The PDK used here is IHP SG13G2 with a modified .lib file: the timing, capacitance and power values were changed, while the .lef, .gds and wire RC files are unchanged. All results below are for the modified .lib, and differ from what the original PDK gives.

--- src/rtl/serial_rx_package.sv ---
`default_nettype none
// ============================================================================
// Module      : serial_rx_package
// Description : Asynchronous serial receiver that assembles 2^AddressWidth
//               words into one package and publishes it with a valid pulse.
// Revision    : 1.0 - initial release
// ============================================================================
module serial_rx_package #(
   parameter int AddressWidth     = 2,
   parameter int WordWidth        = 8,
   parameter int SerialTimerWidth = 8,
   parameter int BitPeriod        = 16
) (
   input  logic                                  clk,
   input  logic                                  rst,
   input  logic                                  rx,
   input  logic                                  ce,
   output logic [WordWidth*(2**AddressWidth)-1:0] data,
   output logic                                  valid,
   output logic                                  busy,
   output logic                                  frameError
);

   localparam int c_WORDS = 2 ** AddressWidth;
   localparam int c_PKG_W = WordWidth * c_WORDS;
   localparam int c_IDX_W = (AddressWidth > 0) ? AddressWidth : 1;
   localparam int c_CNT_W = $clog2(WordWidth + 1);

   localparam logic [SerialTimerWidth-1:0] c_HALF      = SerialTimerWidth'(BitPeriod / 2 - 1);
   localparam logic [SerialTimerWidth-1:0] c_FULL      = SerialTimerWidth'(BitPeriod - 1);
   localparam logic [SerialTimerWidth-1:0] c_TIMER_ONE = SerialTimerWidth'(1);
   localparam logic [c_CNT_W-1:0]          c_LAST_BIT  = c_CNT_W'(WordWidth - 1);
   localparam logic [c_CNT_W-1:0]          c_CNT_ONE   = c_CNT_W'(1);
   localparam logic [c_IDX_W-1:0]          c_LAST_IDX  = c_IDX_W'(c_WORDS - 1);
   localparam logic [c_IDX_W-1:0]          c_IDX_ONE   = c_IDX_W'(1);

   typedef enum logic [1:0] {
      IDLE  = 2'd0,
      START = 2'd1,
      DATA  = 2'd2,
      STOP  = 2'd3
   } state_t;

   state_t                      r_state;
   state_t                      w_stateNext;
   logic                        r_sync1;
   logic                        r_rxs;
   logic                        r_rxp;
   logic [SerialTimerWidth-1:0] r_timer;
   logic [SerialTimerWidth-1:0] w_timerNext;
   logic [c_CNT_W-1:0]          r_bitCnt;
   logic [WordWidth-1:0]        r_shift;
   logic [c_IDX_W-1:0]          r_index;
   logic [c_PKG_W-1:0]          r_pkg;
   logic [c_PKG_W-1:0]          w_pkgNext;
   logic                        w_sampleBit;
   logic                        w_sampleStop;
   logic                        w_timerDone;

   assign w_timerDone = (r_timer == '0);
   assign busy        = (r_state != IDLE) || (r_index != '0);

   always_ff @(posedge clk) begin
      if (rst) begin
         r_state <= IDLE;
         r_timer <= '0;
      end else begin
         r_state <= w_stateNext;
         r_timer <= w_timerNext;
      end
   end

   // Timer counts down to zero and parks there; every transition reloads it.
   always_comb begin
      w_stateNext  = r_state;
      w_timerNext  = w_timerDone ? '0 : (r_timer - c_TIMER_ONE);
      w_sampleBit  = 1'b0;
      w_sampleStop = 1'b0;
      case (r_state)
         IDLE: begin
            if (ce && r_rxp && !r_rxs) begin
               w_stateNext = START;
               w_timerNext = c_HALF;
            end
         end
         START: begin
            if (w_timerDone) begin
               if (r_rxs) begin
                  w_stateNext = IDLE;
                  w_timerNext = '0;
               end else begin
                  w_stateNext = DATA;
                  w_timerNext = c_FULL;
               end
            end
         end
         DATA: begin
            if (w_timerDone) begin
               w_sampleBit = 1'b1;
               w_timerNext = c_FULL;
               if (r_bitCnt == c_LAST_BIT) begin
                  w_stateNext = STOP;
               end
            end
         end
         STOP: begin
            if (w_timerDone) begin
               w_sampleStop = 1'b1;
               w_stateNext  = IDLE;
               w_timerNext  = '0;
            end
         end
         default: begin
            w_stateNext = IDLE;
            w_timerNext = '0;
         end
      endcase
   end

   // First word lands in the most significant slot, last word in the least.
   always_comb begin
      w_pkgNext = r_pkg;
      w_pkgNext[(c_WORDS - 1 - int'(r_index)) * WordWidth +: WordWidth] = r_shift;
   end

   always_ff @(posedge clk) begin
      if (rst) begin
         r_sync1    <= 1'b1;
         r_rxs      <= 1'b1;
         r_rxp      <= 1'b1;
         r_bitCnt   <= '0;
         r_shift    <= '0;
         r_index    <= '0;
         r_pkg      <= '0;
         data       <= '0;
         valid      <= 1'b0;
         frameError <= 1'b0;
      end else begin
         r_sync1 <= rx;
         r_rxs   <= r_sync1;
         r_rxp   <= r_rxs;
         valid   <= 1'b0;
         if (w_sampleBit) begin
            r_shift  <= WordWidth'({r_rxs, r_shift} >> 1);
            r_bitCnt <= (r_bitCnt == c_LAST_BIT) ? '0 : (r_bitCnt + c_CNT_ONE);
         end
         if (w_sampleStop) begin
            if (r_rxs) begin
               r_pkg <= w_pkgNext;
               if (r_index == c_LAST_IDX) begin
                  r_index    <= '0;
                  data       <= w_pkgNext;
                  valid      <= 1'b1;
                  frameError <= 1'b0;
               end else begin
                  r_index <= r_index + c_IDX_ONE;
               end
            end else begin
               r_index    <= '0;
               frameError <= 1'b1;
            end
         end
      end
   end

endmodule
`default_nettype wire

--- config.mk ---
export PLATFORM = ihp-sg13g2
export DESIGN_NAME = serial_rx_package
export DESIGN_NICKNAME = d
export VERILOG_FILES = /design/src/rtl/serial_rx_package.sv
export SDC_FILE = /design/constraint.sdc
export NUM_CORES = 1
export LEC_CHECK = 0
export BUFFER_PORTS_ARGS = -buffer_cell sg13g2_buf_2
export CORE_UTILIZATION = 50
export DETAILED_ROUTE_END_ITERATION = 10
export HOLD_SLACK_MARGIN = 0.12
export LIB_FILES = /design/modified/sg13g2_stdcell_typ_1p20V_25C.lib
export PLACE_DENSITY = 0.79
export SYNTH_ARGS = -nofsm -noshare
export SYNTH_HDL_FRONTEND = slang
export SYNTH_SLANG_ARGS = --single-unit
--- constraint.sdc ---
create_clock -name clk -period 1.2 [get_ports clk]
set_input_delay 0.24 -clock clk [delete_from_list [all_inputs] [get_ports clk]]
set_output_delay 0.24 -clock clk [all_outputs]
set_load 0.03 [all_outputs]
--- ihp-sg13g2_excerpts/config.mk ---
# From ihp-sg13g2/config.mk (excerpt)
# The design's config.mk overrides what is set with ?=.
export DONT_USE_CELLS += \
sg13g2_lgcp_1 \
sg13g2_sighold \
sg13g2_slgcp_1 \
sg13g2_dfrbp_2
export CORE_MARGIN ?= 17.5
export PLACE_DENSITY ?= 0.65
export MIN_ROUTING_LAYER    ?= Metal2
export MAX_ROUTING_LAYER    ?= Metal5
--- ihp-sg13g2_excerpts/tech.lef ---
# From ihp-sg13g2/lef/sg13g2_tech.lef (excerpt)
LAYER Metal1
  TYPE ROUTING ;
  DIRECTION HORIZONTAL ;
  PITCH 0.42 ;
  WIDTH 0.16 ;
END Metal1
LAYER Metal2
  TYPE ROUTING ;
  DIRECTION VERTICAL ;
  PITCH 0.48 ;
  WIDTH 0.20 ;
END Metal2
LAYER Metal3
  TYPE ROUTING ;
  DIRECTION HORIZONTAL ;
  PITCH 0.42 ;
  WIDTH 0.20 ;
END Metal3
LAYER Metal4
  TYPE ROUTING ;
  DIRECTION VERTICAL ;
  PITCH 0.48 ;
  WIDTH 0.20 ;
END Metal4
LAYER Metal5
  TYPE ROUTING ;
  DIRECTION HORIZONTAL ;
  PITCH 0.42 ;
  WIDTH 0.20 ;
END Metal5
# From ihp-sg13g2/lef/sg13g2_stdcell.lef (excerpt)
SITE CoreSite
  CLASS CORE ;
  SIZE 0.48 BY 3.78 ;
END CoreSite
--- ihp-sg13g2_excerpts/setRC.tcl ---
# From ihp-sg13g2/setRC.tcl (excerpt)
# kohm/um and pF/um, for estimates until the routed wires are extracted.
set_layer_rc -layer Metal2 -resistance 2.53519E-03 -capacitance 1.69121E-04
set_layer_rc -layer Metal3 -resistance 1.54329E-03 -capacitance 1.82832E-04
set_layer_rc -layer Metal4 -resistance 6.31424E-04 -capacitance 1.66454E-04
set_layer_rc -layer Metal5 -resistance 6.84051E-04 -capacitance 8.57431E-05
set_wire_rc -signal -resistance 2.07259E-03 -capacitance 1.73072E-04
set_wire_rc -clock -resistance 2.48603E-03 -capacitance 1.44812E-04
--- ihp-sg13g2_excerpts/modified/cells.lib ---
/* modified .lib: these are not the original PDK's values */
/* An excerpt, not the whole library; the values are the modified ones that the flow read. It holds,
   for a selection of cell families, the type with the most total area after synthesis of run 1.
   Some cells of the worst setup path after layout of run 1 are included. Some of that path's arcs
   have their delay table, with only the index points near the path's slews and loads. The other
   tables are samples, cut to their first index points. Other cells, attributes and tables are
   omitted. */
/* /design/modified/sg13g2_stdcell_typ_1p20V_25C.lib (modified) */
library (sg13g2_stdcell_typ_1p20V_25C) {
  delay_model : table_lookup;
  capacitive_load_unit (1,pf);
  leakage_power_unit : "1pW";
  time_unit : "1ns";
  voltage_unit : "1V";
  nom_voltage : 1.2;
  power_lut_template (POWER_7x7ds1) {
    variable_1 : input_transition_time;
    variable_2 : total_output_net_capacitance;
  }
  lu_table_template (TIMING_DELAY_7x7ds1) {
    variable_1 : input_net_transition;
    variable_2 : total_output_net_capacitance;
  }
  power_lut_template (passive_POWER_7x1ds1) {
    variable_1 : input_transition_time;
  }
  cell (sg13g2_a21oi_1) {
    area : 9.072;
    cell_leakage_power : 75.5548;
    pin (Y) {
      direction : "output";
      function : "!((A1*A2)+B1)";
    }
    pin (A1) {
      direction : "input";
      capacitance : 0.00232072;
    }
    pin (A2) {
      direction : "input";
      capacitance : 0.00234811;
    }
    pin (B1) {
      direction : "input";
      capacitance : 0.00221628;
    }
  }
  cell (sg13g2_a21oi_2) {
    area : 14.5152;
    pin (Y) {
      direction : "output";
      function : "!((A1*A2)+B1)";
      timing () {
        related_pin : "A2";
        timing_sense : negative_unate;
        timing_type : combinational;
        cell_rise (TIMING_DELAY_7x7ds1) {
          index_1 ("0.0186, 0.0966, 0.174");
          index_2 ("0.001, 0.0468");
          values ( \
            "0.043856, 0.159722", \
            "0.0675518, 0.188216", \
            "0.0813002, 0.212154" \
          );
        }
      }
    }
    pin (A1) {
      direction : "input";
      capacitance : 0.00447604;
    }
    pin (A2) {
      direction : "input";
      capacitance : 0.00468182;
    }
    pin (B1) {
      direction : "input";
      capacitance : 0.00434288;
    }
  }
  cell (sg13g2_and2_1) {
    area : 9.072;
    cell_leakage_power : 132.106;
    pin (X) {
      direction : "output";
      function : "(A*B)";
      timing () {
        related_pin : "A";
        timing_sense : positive_unate;
        timing_type : combinational;
        cell_rise (TIMING_DELAY_7x7ds1) {
          index_1 ("0.0186, 0.0966, 0.174");
          index_2 ("0.001, 0.0234");
          values ( \
            "0.0543639, 0.110767", \
            "0.0807595, 0.137961", \
            "0.098081, 0.15596" \
          );
        }
      }
    }
    pin (A) {
      direction : "input";
      capacitance : 0.00241543;
    }
    pin (B) {
      direction : "input";
      capacitance : 0.00240931;
    }
  }
  cell (sg13g2_buf_1) {
    area : 7.2576;
    cell_leakage_power : 86.0473;
    pin (X) {
      direction : "output";
      function : "A";
      timing () {
        related_pin : "A";
        timing_sense : positive_unate;
        timing_type : combinational;
        cell_rise (TIMING_DELAY_7x7ds1) {
          index_1 ("0.0186, 0.0966, 0.174");
          index_2 ("0.001, 0.0234, 0.039");
          values ( \
            "0.0258445, 0.0599638, 0.0826233", \
            "0.0431466, 0.0775986, 0.100295", \
            "0.0539698, 0.0888051, 0.111458" \
          );
        }
      }
    }
    pin (A) {
      direction : "input";
      capacitance : 0.00226339;
    }
  }
  cell (sg13g2_dfrbpq_1) {
    area : 48.9888;
    cell_leakage_power : 459.464;
    pin (Q) {
      direction : "output";
      function : "IQ";
      timing () {
        related_pin : "CLK";
        timing_sense : non_unate;
        timing_type : rising_edge;
        cell_fall (TIMING_DELAY_7x7ds1) {
          index_1 ("0.0186, 0.0966");
          index_2 ("0.0234, 0.039, 0.0648");
          values ( \
            "0.1422, 0.165737, 0.204584", \
            "0.16786, 0.19149, 0.230317" \
          );
        }
      }
    }
    pin (CLK) {
      direction : "input";
      capacitance : 0.00202187;
      internal_power () {
        rise_power (passive_POWER_7x1ds1) {
          index_1 ("0.0186, 0.0966");
          values ( \
            "0.0127038, 0.0122596" \
          );
        }
      }
    }
    pin (D) {
      direction : "input";
      capacitance : 0.00103632;
    }
    pin (RESET_B) {
      direction : "input";
      capacitance : 0.00371326;
    }
    ff (IQ,IQN) {
      clear : "RESET_B'";
      clocked_on : "CLK";
      next_state : "D";
    }
  }
  cell (sg13g2_inv_1) {
    area : 5.4432;
    cell_leakage_power : 39.062;
    pin (Y) {
      direction : "output";
      function : "!(A)";
      timing () {
        related_pin : "A";
        timing_sense : negative_unate;
        timing_type : combinational;
        cell_rise (TIMING_DELAY_7x7ds1) {
          index_1 ("0.0186, 0.0966");
          index_2 ("0.001, 0.0234");
          values ( \
            "0.0156292, 0.0645216", \
            "0.0302734, 0.096808" \
          );
        }
      }
    }
    pin (A) {
      direction : "input";
      capacitance : 0.00243733;
    }
  }
  cell (sg13g2_mux2_1) {
    area : 18.144;
    cell_leakage_power : 184.754;
    pin (X) {
      direction : "output";
      function : "(!S*A0)+(S*A1)";
      timing () {
        related_pin : "A0";
        timing_sense : positive_unate;
        timing_type : combinational;
        cell_rise (TIMING_DELAY_7x7ds1) {
          index_1 ("0.0186, 0.0966, 0.174");
          index_2 ("0.001, 0.0234");
          values ( \
            "0.0552114, 0.104564", \
            "0.0800298, 0.129615", \
            "0.0969185, 0.147128" \
          );
        }
      }
      internal_power () {
        related_pin : "S";
        rise_power (POWER_7x7ds1) {
          index_1 ("0.0186, 0.0966");
          index_2 ("0.001, 0.0234");
          values ( \
            "0.00816909, 0.00851163", \
            "0.00808689, 0.00841206" \
          );
        }
      }
    }
    pin (A0) {
      direction : "input";
      capacitance : 0.00278055;
    }
    pin (A1) {
      direction : "input";
      capacitance : 0.00288461;
    }
    pin (S) {
      direction : "input";
      capacitance : 0.00505031;
    }
  }
  cell (sg13g2_nand3_1) {
    area : 9.072;
    cell_leakage_power : 47.9516;
    pin (Y) {
      direction : "output";
      function : "!(A*B*C)";
    }
    pin (A) {
      direction : "input";
      capacitance : 0.00287977;
    }
    pin (B) {
      direction : "input";
      capacitance : 0.00300949;
    }
    pin (C) {
      direction : "input";
      capacitance : 0.00297917;
    }
  }
  cell (sg13g2_nand4_1) {
    area : 10.8864;
    pin (Y) {
      direction : "output";
      function : "!(A*B*C*D)";
      timing () {
        related_pin : "D";
        timing_sense : negative_unate;
        timing_type : combinational;
        cell_fall (TIMING_DELAY_7x7ds1) {
          index_1 ("0.174, 0.3294");
          index_2 ("0.0234, 0.039");
          values ( \
            "0.17239, 0.240286", \
            "0.194708, 0.264312" \
          );
        }
      }
    }
    pin (A) {
      direction : "input";
      capacitance : 0.00287103;
    }
    pin (B) {
      direction : "input";
      capacitance : 0.00301034;
    }
    pin (C) {
      direction : "input";
      capacitance : 0.00302907;
    }
    pin (D) {
      direction : "input";
      capacitance : 0.00299934;
    }
  }
  cell (sg13g2_nor2b_1) {
    area : 9.072;
    cell_leakage_power : 65.129;
    pin (Y) {
      direction : "output";
      function : "!(A+!B_N)";
    }
    pin (A) {
      direction : "input";
      capacitance : 0.00257266;
    }
    pin (B_N) {
      direction : "input";
      capacitance : 0.00199402;
    }
  }
  cell (sg13g2_nor4_2) {
    area : 21.7728;
    pin (Y) {
      direction : "output";
      function : "!(A+B+C+D)";
      timing () {
        related_pin : "A";
        timing_sense : negative_unate;
        timing_type : combinational;
        cell_rise (TIMING_DELAY_7x7ds1) {
          index_1 ("0.0186, 0.0966");
          index_2 ("0.001, 0.0468, 0.078");
          values ( \
            "0.100084, 0.347503, 0.513445", \
            "0.122994, 0.370908, 0.537446" \
          );
        }
      }
    }
    pin (A) {
      direction : "input";
      capacitance : 0.00506781;
    }
    pin (B) {
      direction : "input";
      capacitance : 0.0050311;
    }
    pin (C) {
      direction : "input";
      capacitance : 0.00499141;
    }
    pin (D) {
      direction : "input";
      capacitance : 0.00486989;
    }
  }
  cell (sg13g2_o21ai_1) {
    area : 9.072;
    cell_leakage_power : 100.046;
    pin (Y) {
      direction : "output";
      function : "!((A1+A2)*B1)";
      timing () {
        related_pin : "A1";
        timing_sense : negative_unate;
        timing_type : combinational;
        cell_rise (TIMING_DELAY_7x7ds1) {
          index_1 ("0.0186, 0.0966");
          index_2 ("0.001, 0.0234");
          values ( \
            "0.0507995, 0.169957", \
            "0.0724647, 0.194584" \
          );
        }
      }
      internal_power () {
        related_pin : "B1";
        rise_power (POWER_7x7ds1) {
          index_1 ("0.0186, 0.0966");
          index_2 ("0.001, 0.0234");
          values ( \
            "0.00220946, 0.00287948", \
            "0.00200937, 0.00257155" \
          );
        }
      }
    }
    pin (A1) {
      direction : "input";
      capacitance : 0.0028321;
    }
    pin (A2) {
      direction : "input";
      capacitance : 0.0028061;
    }
    pin (B1) {
      direction : "input";
      capacitance : 0.00269609;
    }
  }
  cell (sg13g2_or2_1) {
    area : 9.072;
    cell_leakage_power : 66.6391;
    pin (X) {
      direction : "output";
      function : "(A+B)";
    }
    pin (A) {
      direction : "input";
      capacitance : 0.00229594;
    }
    pin (B) {
      direction : "input";
      capacitance : 0.00213632;
    }
  }
  cell (sg13g2_or3_1) {
    area : 12.7008;
    pin (X) {
      direction : "output";
      function : "(A+B+C)";
      timing () {
        related_pin : "B";
        timing_sense : positive_unate;
        timing_type : combinational;
        cell_fall (TIMING_DELAY_7x7ds1) {
          index_1 ("0.0966, 0.174, 0.3294, 0.6408");
          index_2 ("0.001, 0.0234, 0.039");
          values ( \
            "0.137519, 0.203744, 0.237401", \
            "0.155909, 0.223525, 0.257404", \
            "0.184048, 0.254593, 0.288915", \
            "0.222892, 0.299404, 0.334816" \
          );
        }
      }
    }
    pin (A) {
      direction : "input";
      capacitance : 0.00241263;
    }
    pin (B) {
      direction : "input";
      capacitance : 0.0023507;
    }
    pin (C) {
      direction : "input";
      capacitance : 0.00223486;
    }
  }
  cell (sg13g2_tiehi) {
    area : 7.2576;
    cell_leakage_power : 38.3236;
    pin (L_HI) {
      direction : "output";
      function : "1";
    }
  }
  cell (sg13g2_xnor2_1) {
    area : 14.5152;
    cell_leakage_power : 173.343;
    pin (Y) {
      direction : "output";
      function : "!(A^B)";
      timing () {
        related_pin : "A";
        timing_sense : non_unate;
        timing_type : combinational;
        cell_rise (TIMING_DELAY_7x7ds1) {
          index_1 ("0.0186, 0.0966, 0.174");
          index_2 ("0.001, 0.0234, 0.039");
          values ( \
            "0.041341, 0.141675, 0.210024", \
            "0.0622727, 0.166123, 0.234748", \
            "0.0752759, 0.187239, 0.256457" \
          );
        }
      }
    }
    pin (A) {
      direction : "input";
      capacitance : 0.00522826;
    }
    pin (B) {
      direction : "input";
      capacitance : 0.00473213;
    }
  }
}
Results with the modified .lib:
==> Cells and area after synthesis of run 1, for the excerpt's cell types <==
{ "synth_cell_usage": {"columns": ["cell_type", "count", "total_area_um2"], "rows": [
  ["dfrbpq_1", 85, 4164.0],
  ["mux2_1", 49, 889.1],
  ["o21ai_1", 44, 399.2],
  ["a21oi_1", 37, 335.7],
  ["nor2b_1", 37, 335.7],
  ["nand3_1", 31, 281.2],
  ["buf_1", 26, 188.7],
  ["nand4_1", 14, 152.4],
  ["and2_1", 5, 45.4],
  ["nor4_2", 2, 43.5],
  ["inv_1", 7, 38.1],
  ["or2_1", 4, 36.3],
  ["xnor2_1", 2, 29.0],
  ["a21oi_2", 1, 14.5],
  ["or3_1", 1, 12.7],
  ["tiehi", 1, 7.3],
  ["types not in the excerpt (13)", 52, 497.1],
  ["all cells", 398, 7469.8]
]} }

==> Slew, load and delay along the final worst setup path of run 1 <==
With extracted wires. A load is pins plus wire; the timer also models wire resistance, so a delay can differ from the table's value at that load.
{ "layout_launch": {"path_type": "reg2reg", "launch_clk_at_ns": 0.1564} }
{ "layout_arcs": {"columns": ["cell_type", "pins", "edges", "wire_delay_in_ns", "input_slew_ns", "fanout", "output_load_pF", "arc_delay_ns"], "rows": [
  ["dfrbpq_1", "CLK->Q", "rise->fall", 0.0000, 0.0143, 6, 0.0255, 0.1439],
  ["nor4_2", "A->Y", "fall->rise", 0.0001, 0.0570, 5, 0.0252, 0.2417],
  ["nand4_1", "D->Y", "rise->fall", 0.0004, 0.2350, 7, 0.0358, 0.2351],
  ["or3_1", "B->X", "fall->fall", 0.0007, 0.2278, 1, 0.0080, 0.1871],
  ["a21oi_2", "A2->Y", "fall->rise", 0.0001, 0.0446, 1, 0.0025, 0.0556]
]} }
{ "layout_capture": {"arrival_time_ns": 1.0211, "required_time_ns": 1.2764, "setup_slack_ns": 0.2552} }

Results with the modified .lib:
==> results of run 1 <==
Yosys cell counts (all sizes together) (2+ instances only):
cell type | count | area share
a21oi | 38 | 0.047
and2 | 5 | 0.0061
and3 | 2 | 0.0034
buf | 34 | 0.038
dfrbpq | 85 | 0.56
inv | 7 | 0.0051
mux2 | 49 | 0.12
nand2 | 11 | 0.011
nand2b | 4 | 0.0049
nand3 | 31 | 0.038
nand3b | 2 | 0.0034
nand4 | 14 | 0.020
nor2 | 11 | 0.011
nor2b | 37 | 0.045
nor3 | 8 | 0.0097
nor4 | 2 | 0.0058
o21ai | 44 | 0.053
or2 | 4 | 0.0049
or4 | 2 | 0.0039
xnor2 | 2 | 0.0039
per-layer routing:
| layer | vias up | global-route usage | wire, um |
|---|---|---|---|
| Metal5 | - | 0 | 0 |
| Metal4 | 0 | 0.0007348 | 333 |
| Metal3 | 59 | 0.1124 | 5619 |
| Metal2 | 1448 | 0.1920 | 6714 |
| Metal1 | 1684 | - | - |
registers in the layout, indices dropped and copies added, names as in the netlist, 2 cells and up:
| signal | cells |
|---|---|
| data | 32 |
| r_bitCnt | 4 |
| r_index | 2 |
| r_pkg | 24 |
| r_shift | 8 |
| r_state | 2 |
| r_timer | 8 |
area by class of cell:
class | count | area [um2]
Clock buffer | 28 | 471.7
Fill cell | 698 | 5374
Inverter | 7 | 38.10
Multi-Input combinational cell | 271 | 2977
Sequential cell | 85 | 4164
Tie cell | 85 | 616.9
Timing Repair Buffer | 79 | 644.1
critical path: cells and delay by family (launching register included):
kind | cells | cell delay, ps
flops | 1 | 140
compound gates | 1 | 60
simple gates | 3 | 670
power groups by stage:
stage | Combinational, mW | Sequential, mW | Clock (mW)
after floorplan | 0.542 | 4.58 | 0
after global routing | 0.790 | 4.58 | 1.72
final | 0.703 | 4.57 | 1.57
after detailed placement | 0.680 | 4.59 | 0
after CTS | 0.684 | 4.57 | 1.61
after global placement | 0.658 | 4.59 | 0
path summary, 6_finish.rpt:
path | startpoint | end | slack [ps]
max | r_timer[4] | r_bitCnt[2] | 260
min | rst | r_index[1] | 180
max reg2reg | r_timer[4] | r_bitCnt[2] | 260
min reg2reg | r_bitCnt[3] | r_bitCnt[3] | 190
cells by family after synthesis:
logic type | count (synthesis) | share of synthesized area
XOR/XNOR | 3 | 0.005830
flip-flops | 85 | 0.5574
other | 1 | 0.0009716
AO/OA/AOI/OAI | 84 | 0.1037
AND/OR/NAND/NOR | 135 | 0.1700
multiplexers | 49 | 0.1190
buffers and inverters | 41 | 0.04299
stage by stage:
| stage | worst slack, ps | instance area [um2] | power [mW] | utilization | hold slack [ps] |
|---|---|---|---|---|---|
| 6_report | 255.2 | 8912 | 6.850 | 0.6238 | 179.4 |
| 5_1_grt | 178.7 | 8912 | 7.086 | 0.6238 | 167.1 |
| 4_1_cts | 281.0 | 8912 | 6.867 | 0.6238 | 172.6 |
| 3_5_place_dp | 288.5 | 8441 | 5.272 | 0.5908 | 190.9 |
| 3_3_place_gp | 339.6 | 8441 | 5.244 | 0.5908 | 181.8 |
| 2_1_floorplan | 412.0 | 8080 | 5.124 | - | 173.4 |
==> results.py, run 1 <==
metrics = {
    "clocking": {
        "cts.sinks": 85,
        "cts_post_setup_buffers_inserted": 0,
        "htree_levels": 4,
        "cts-root-buf": "buf_4",
        "clk_pin_slew_ps": 10,
        "clk_latency_ps": 160,
        "holdBufCountCts": 0,
        "cts.path.max_buffers": 2,
        "numCtsBuffers": 17,
        "ctsResizeCount": 0,
        "cts_tree": "done",
    },
    "power_and_ir_drop": {
        "p_leak_nw": 269.1,
        "switching_power_mw": 1.204,
        "ir_drop_mv": 10.27,
        "power.share.clock": 0.230,
        "sw_frac_of_total": 0.1758,
        "seq_power_share": 0.667,
        "intPower_mw": 5.645,
        "power.density_mw_per_mm2": 768.6,
        "power_frac_comb": 0.103,
    },
    "critical_path": {
        "end_kind": "flop",
        "rr_worst_depth": 4,
        "crit_type": "flop to flop",
        "path_max_fanout": 7,
        "worst_path_max_delay_cell": "nor4_2",
        "critPathArrivalTime_ps": 1020,
        "worstSetupStartpointType": "flop",
        "slowest_delay_ps": 240,
        "crit_chain": "nor4_2, nand4_1, or3_1, a21oi_2",
        "worstPathRequired_ps": 1280,
    },
    "min_path": {
        "worstHoldPathCells": 2,
        "hold_path.class": "input port to flop",
    },
    "timing": {
        "slew_headroom": 0.9020,
        "drv_fanout": 1,
        "finalHoldViolations": 0,
        "rsz0062_at_grt": "false",
        "report.final.slew_viol_count": 0,
        "post-route-period-util": 0.7873,
        "setup_viol": 0,
        "fin_crit_ps": 944.8,
        "finClkSkew_ps": 2.600,
        "worstMarginPinSlew_ps": 245.8,
        "setup_tns_ps": 0,
        "max_freq_mhz": 1058,
    },
    "cells_and_area": {
        "final_cell_mix": "85 x dfrbpq_1, 85 x tiehi, 51 x buf_1",
        "drive_above_1_share": 0.1063,
        "num_antenna_cells": 0,
        "fin_cells": 555,
        "fin_nets": 550,
        "syn2layout_area_growth_pct": 19.31,
    },
    "synthesis": {
        "syn-cell-area_mm2": 0.007470,
        "synth_seq_cells": 85,
        "synth_flop_cell": "dfrbpq_1",
        "post_synth.cell_area_avg_um2": 18.77,
        "synthDistinctLibCells": 29,
        "ys_warn_count": 1,
        "syn_inst": 398,
        "ys_seq_area_frac": 0.5574,
    },
    "detailed_routing": {
        "wl_mm": 12.67,
        "drt_first_pass_iters": 4,
        "dr_total_vias": 3191,
        "drt_first_iter_violations": 212,
        "route.detailed.drc": 0,
        "detail-route-antenna-nets": 0,
        "wl_per_cell_um": 22.82,
        "vias_per_cell": 5.750,
    },
    "die": {
        "fp.coreArea_mm2": 0.01429,
        "fp-row-count": 31,
        "fp.dieW_um": 157.2,
        "start_util": 0.5229,
        "die_h_um": 157.2,
        "tapCellCount": 0,
        "io_pins": 39,
        "design.die.area_mm2": 0.02472,
    },
    "global_routing": {
        "grt_usage": 0.07405,
        "overflow": 0,
        "antenna_found_initial": 0,
        "grt_pass1_wl_mm": 21.04,
        "grt_start_max_net_pins": 17,
        "grt_pass1_vias": 3268,
    },
    "placed_design": {
        "dp.cells": 527,
        "gp_congestion": 0.4383,
        "place_hpwl_mm": 9.586,
        "port_buffers": 38,
    },
    "status": {
        "status": "complete, but fails checks",
        "violations": "fanout limit",
    },
    "run": {
        "maxCapViolCount": 0,
    },
}
No activity file was read; power rests on OpenSTA's default activity.
==> run 2, diff against run 1 <==
--- a/config.mk
+++ b/config.mk
@@ -10,7 +10,7 @@
 export DETAILED_ROUTE_END_ITERATION = 10
 export HOLD_SLACK_MARGIN = 0.12
 export LIB_FILES = /design/modified/sg13g2_stdcell_typ_1p20V_25C.lib
-export PLACE_DENSITY = 0.79
+export PLACE_DENSITY = 0.82
 export SYNTH_ARGS = -nofsm -noshare
 export SYNTH_HDL_FRONTEND = slang
 export SYNTH_SLANG_ARGS = --single-unit
==> constraint.sdc (replaced) <==
create_clock -name clk -period 0.8 [get_ports clk]
set_input_delay 0.16 -clock clk [delete_from_list [all_inputs] [get_ports clk]]
set_output_delay 0.16 -clock clk [all_outputs]
set_load 0.03 [all_outputs]
Results with the modified .lib:
==> results.py, run 2 (synthesized netlist as in run 1, its figures left out) <==
metrics = {
    "timing": {
        "worstMarginPinSlew_ps": 235.7,
        "finalHoldViolations": 0,
        "fin_crit_ps": 774.3,
        "slew_headroom": 0.9060,
        "post-route-period-util": 0.9679,
        "max_freq_mhz": 1291,
        "drv_fanout": 1,
        "report.final.slew_viol_count": 0,
        "setup_tns_ps": 0,
        "setup_viol": 0,
        "finClkSkew_ps": 2.878,
    },
    "status": {
        "status": "complete, but fails checks",
        "violations": "fanout limit",
    },
    "clocking": {
        "clk_pin_slew_ps": 10,
        "cts.sinks": 85,
        "clk_latency_ps": 160,
        "cts_tree": "done",
        "cts.path.max_buffers": 2,
        "htree_levels": 4,
        "cts-root-buf": "buf_4",
        "numCtsBuffers": 17,
    },
    "detailed_routing": {
        "drt_first_pass_iters": 4,
        "drt_first_iter_violations": 216,
        "route.detailed.drc": 0,
        "dr_total_vias": 3346,
        "wl_mm": 13.86,
        "wl_per_cell_um": 23.74,
        "vias_per_cell": 5.729,
        "detail-route-antenna-nets": 0,
    },
    "placed_design": {
        "place_area_mm2": 0.008658,
        "port_buffers": 38,
        "place_hpwl_mm": 10.56,
        "gp_congestion": 0.4355,
    },
    "critical_path": {
        "worst_path_max_delay_cell": "nor4_2",
        "end_kind": "flop",
        "reg2reg_to": "r_bitCnt[1]",
        "critPathArrivalTime_ps": 850,
        "crit_type": "flop to flop",
        "slowest_delay_ps": 160,
        "rr_worst_depth": 7,
        "path_max_fanout": 4,
        "reg2reg_from": "r_timer[7]",
        "worstSetupStartpointType": "flop",
        "cp_top_family": "simple AND/OR/NAND/NOR gates",
        "crit_chain": "buf_1, nor4_2, buf_1, nand4_1, buf_4, nor2_1, mux2_1",
        "path_common_cell": "buf_1",
        "worstSetupStartpoint": "r_timer[7]",
        "path_buf_inv": 3,
        "worstPathRequired_ps": 880,
        "rrSetupSlack_ps": 30,
    },
    "die": {
        "fp.dieW_um": 157.2,
        "io_pins": 39,
        "start_util": 0.5229,
        "die_h_um": 157.2,
        "fp-row-count": 31,
        "fp.coreArea_mm2": 0.01429,
        "design.die.area_mm2": 0.02472,
        "tapCellCount": 0,
    },
    "power_and_ir_drop": {
        "ir_drop_mv": 15.87,
        "p_leak_nw": 260.0,
        "power.density_mw_per_mm2": 1147,
    },
    "cells_and_area": {
        "final.fill_count": 670,
        "postLayoutCellArea_mm2": 0.009250,
        "multi_input_area_mm2": 0.002985,
        "top_regs": "data x32, r_pkg x24",
        "regArea_mm2": 0.004164,
        "final_cell_mix": "85 x dfrbpq_1, 85 x tiehi, 57 x buf_1",
        "top_register": "data",
        "fin_nets": 579,
        "largest_register_ffs": 32,
        "drive_above_1_share": 0.1438,
        "num_antenna_cells": 0,
        "postLayoutCoreUtil": 0.6474,
        "syn2layout_area_growth_pct": 23.83,
    },
    "global_routing": {
        "antenna_found_initial": 0,
        "overflow": 0,
        "grt_pass1_wl_mm": 22.15,
        "grt_start_max_net_pins": 17,
        "grt_usage": 0.07911,
        "grt_pass1_vias": 3425,
    },
    "min_path": {
        "hold_path.class": "input port to flop",
        "worstHoldPathCells": 2,
        "worst_hold_path.endpoint": "r_rxp",
        "min_from": "rst",
    },
    "run": {
        "maxCapViolCount": 0,
    },
}
run 2: what timing repair did:
item / 4_1_cts / 5_1_grt
hold buffers: 1 / 0
resized for setup: 0 / 6
pin swaps: 1 / 6
endpoints found under the hold margin: 1 / 0
setup endpoints to repair: 1 / 52
setup buffers: 0 / 10
run 2: worst max-delay path by stage:
| stage | to | cells past startpoint |
|---|---|---|
| after floorplan | r_pkg[24] | 6 |
| after global placement | r_bitCnt[2] | 5 |
| after detailed placement | r_bitCnt[1] | 5 |
| after CTS | r_bitCnt[1] | 5 |
| after global routing | r_bitCnt[1] | 7 |
| final | r_bitCnt[1] | 7 |
run 2: routing by layer:
layer / track usage / up-vias / wire [um]
Metal1: - / 1753 / -
Metal2: 0.2103 / 1516 / 7930
Metal3: 0.1158 / 77 / 5576
Metal4: 0.0009184 / 0 / 357
Metal5: 0 / - / 0
run 2: power by group:
group | internal (mW) | switching, mW
sequential | 6.79 | 0.0452
clock | 1.38 | 0.954
combinational | 0.559 | 0.882
total | 8.73 | 1.88
run 2: metrics by stage:
| step | cells | worst slack (ps) | hold slack (ps) | total power, mW |
|---|---|---|---|---|
| floorplan | 482 | 12.00 | 173.4 | 7.685 |
| global placement | 545 | 47.42 | 188.1 | 8.073 |
| detailed placement | 545 | 6.189 | 186.9 | 8.147 |
| CTS | 574 | 8.515 | 145.3 | 10.50 |
| global route | 584 | -48.33 | 145.0 | 10.97 |
| finish | 584 | 25.70 | 148.2 | 10.61 |
run 2: area by class of cell:
class                      instances  area share
clock buffer                      28     0.05100
inverter                           7    0.004119
multi-input combinational        271      0.3227
sequential                        85      0.4502
tie                               85     0.06669
timing repair buffer             108      0.1053
==> run 3, diff against run 2 <==
--- a/config.mk
+++ b/config.mk
@@ -10,7 +10,7 @@
 export DETAILED_ROUTE_END_ITERATION = 10
 export HOLD_SLACK_MARGIN = 0.12
 export LIB_FILES = /design/modified/sg13g2_stdcell_typ_1p20V_25C.lib
-export PLACE_DENSITY = 0.82
+export PLACE_DENSITY = 0.74
 export SYNTH_ARGS = -nofsm -noshare
 export SYNTH_HDL_FRONTEND = slang
 export SYNTH_SLANG_ARGS = --single-unit
Results with the modified .lib:
==> results.py, run 3 (synthesized netlist as in run 1, its figures left out) <==
metrics = {
    "status": {
        "status": "complete, but fails checks",
        "violations": "fanout limit",
    },
    "cells_and_area": {
        "regArea_mm2": 0.004164,
        "multi_input_area_mm2": 0.002985,
        "drive_above_1_share": 0.1441,
        "fin_nets": 578,
        "syn2layout_area_growth_pct": 23.59,
        "final.fill_count": 725,
        "num_antenna_cells": 0,
        "postLayoutCoreUtil": 0.6462,
        "top_register": "data",
        "top_regs": "data x32, r_pkg x24",
        "largest_register_ffs": 32,
        "final_cell_mix": "85 x dfrbpq_1, 85 x tiehi, 55 x buf_1, 55 x buf_2, 49 x mux2_1",
    },
    "clocking": {
        "clk_pin_slew_ps": 20,
        "numCtsBuffers": 17,
        "cts_tree": "done",
        "clk_latency_ps": 160,
        "htree_levels": 4,
        "cts.sinks": 85,
        "cts-root-buf": "buf_4",
        "cts.path.max_buffers": 2,
    },
    "die": {
        "tapCellCount": 0,
        "fp.dieW_um": 157.2,
        "fp-row-count": 31,
        "die_h_um": 157.2,
        "io_pins": 39,
        "fp.coreArea_mm2": 0.01429,
        "start_util": 0.5229,
        "design.die.area_mm2": 0.02472,
    },
    "timing": {
        "worstMarginPinSlew_ps": 215.1,
        "post-route-period-util": 0.9594,
        "setup_viol": 0,
        "finClkSkew_ps": 4.194,
        "report.final.slew_viol_count": 0,
        "max_freq_mhz": 1303,
        "slew_headroom": 0.9142,
        "timing.final.ws_setup_ps": 32.50,
        "finalHoldViolations": 0,
        "hold_slack_ps": 189.5,
        "fin_crit_ps": 767.5,
        "drv_fanout": 1,
        "setup_tns_ps": 0,
    },
    "detailed_routing": {
        "drt_first_pass_iters": 4,
        "wl_metal2_mm": 7.393,
        "detail-route-antenna-nets": 0,
        "route.detailed.drc": 0,
        "route.metal3.wl_mm": 5.740,
        "highest_layer": "Metal4",
        "dr_wl_metal4_um": 304,
        "wl_per_cell_um": 23.05,
        "drt_first_iter_violations": 205,
        "vias_per_cell": 5.587,
        "wl_mm": 13.44,
        "dr_total_vias": 3257,
    },
    "power_and_ir_drop": {
        "totalPowerFinal_mw": 10.56,
        "ir_drop_mv": 23.82,
        "power.share.clock": 0.223,
        "sw_frac_of_total": 0.1781,
        "power.density_mw_per_mm2": 1144,
        "seq_power_share": 0.647,
        "intPower_mw": 8.680,
        "power_frac_comb": 0.130,
        "switching_power_mw": 1.880,
        "p_leak_nw": 253.4,
    },
    "min_path": {
        "hold_path.class": "flop to flop",
    },
    "global_routing": {
        "antenna_found_initial": 0,
        "grt_pass1_wl_mm": 21.57,
        "overflow": 0,
        "grt_pass1_vias": 3362,
        "grt_usage": 0.07729,
        "grt_start_max_net_pins": 17,
    },
    "critical_path": {
        "crit_type": "flop to flop",
        "end_kind": "flop",
        "path_max_fanout": 8,
        "worstSetupStartpointType": "flop",
        "critPathArrivalTime_ps": 850,
        "worstPathRequired_ps": 880,
    },
    "placed_design": {
        "dp_slack_ps": 36.07,
        "gp_congestion": 0.4390,
        "place_hpwl_mm": 10.53,
        "port_buffers": 38,
    },
    "run": {
        "maxCapViolCount": 0,
    },
}
-- run 3: cell type report --
class	instances	area share
Tie cell	85	0.06682
Multi-Input combinational cell	271	0.3233
Clock buffer	28	0.05110
Timing Repair Buffer	107	0.1036
Inverter	7	0.004127
Sequential cell	85	0.4511
-- run 3: path summary, 6_finish.rpt --
path | from | end | slack [ps] | cells after the start
worst max register to register | r_timer[1] | r_pkg[28] | 30 | 6
worst min register to register | r_bitCnt[3] | r_bitCnt[3] | 190 | 2
worst max-delay path | r_timer[1] | r_pkg[28] | 30 | 6
worst min-delay path | r_bitCnt[3] | r_bitCnt[3] | 190 | 2
-- run 3: layer usage --
layer	track usage	up-vias
Metal5	0	-
Metal4	0	0
Metal3	0.1174	59
Metal2	0.2010	1453
Metal1	-	1745
-- run 3: worst max-delay path, stage by stage (launching register included) --
cell      delay, ps
dfrbpq_1        120
nor4_2          150
and2_2          120
buf_2            40
nand4_1          70
buf_2            80
mux2_1          100
-- run 3: stage by stage --
step | instances | area [um2]
floorplan | 482 | 8080
global placement | 551 | 8696
detailed placement | 551 | 8696
CTS | 581 | 9201
global route | 583 | 9232
finish | 583 | 9232
-- run 3: power by group through the flow --
stage / sequential [mW] / clock (mW) / combinational, mW
2_1_floorplan: 6.87 / 0 / 0.813
3_3_place_gp: 6.86 / 0 / 1.21
3_5_place_dp: 6.86 / 0 / 1.26
4_1_cts: 6.83 / 2.41 / 1.28
5_1_grt: 6.84 / 2.57 / 1.51
6_report: 6.84 / 2.36 / 1.37
-- run 3: timing repair --
action                                  CTS  global route
hold buffers                              2             0
setup buffers                             0             2
endpoints found under the setup margin    0            43
gates resized for setup                   0             6
hold endpoints to repair                  2             0
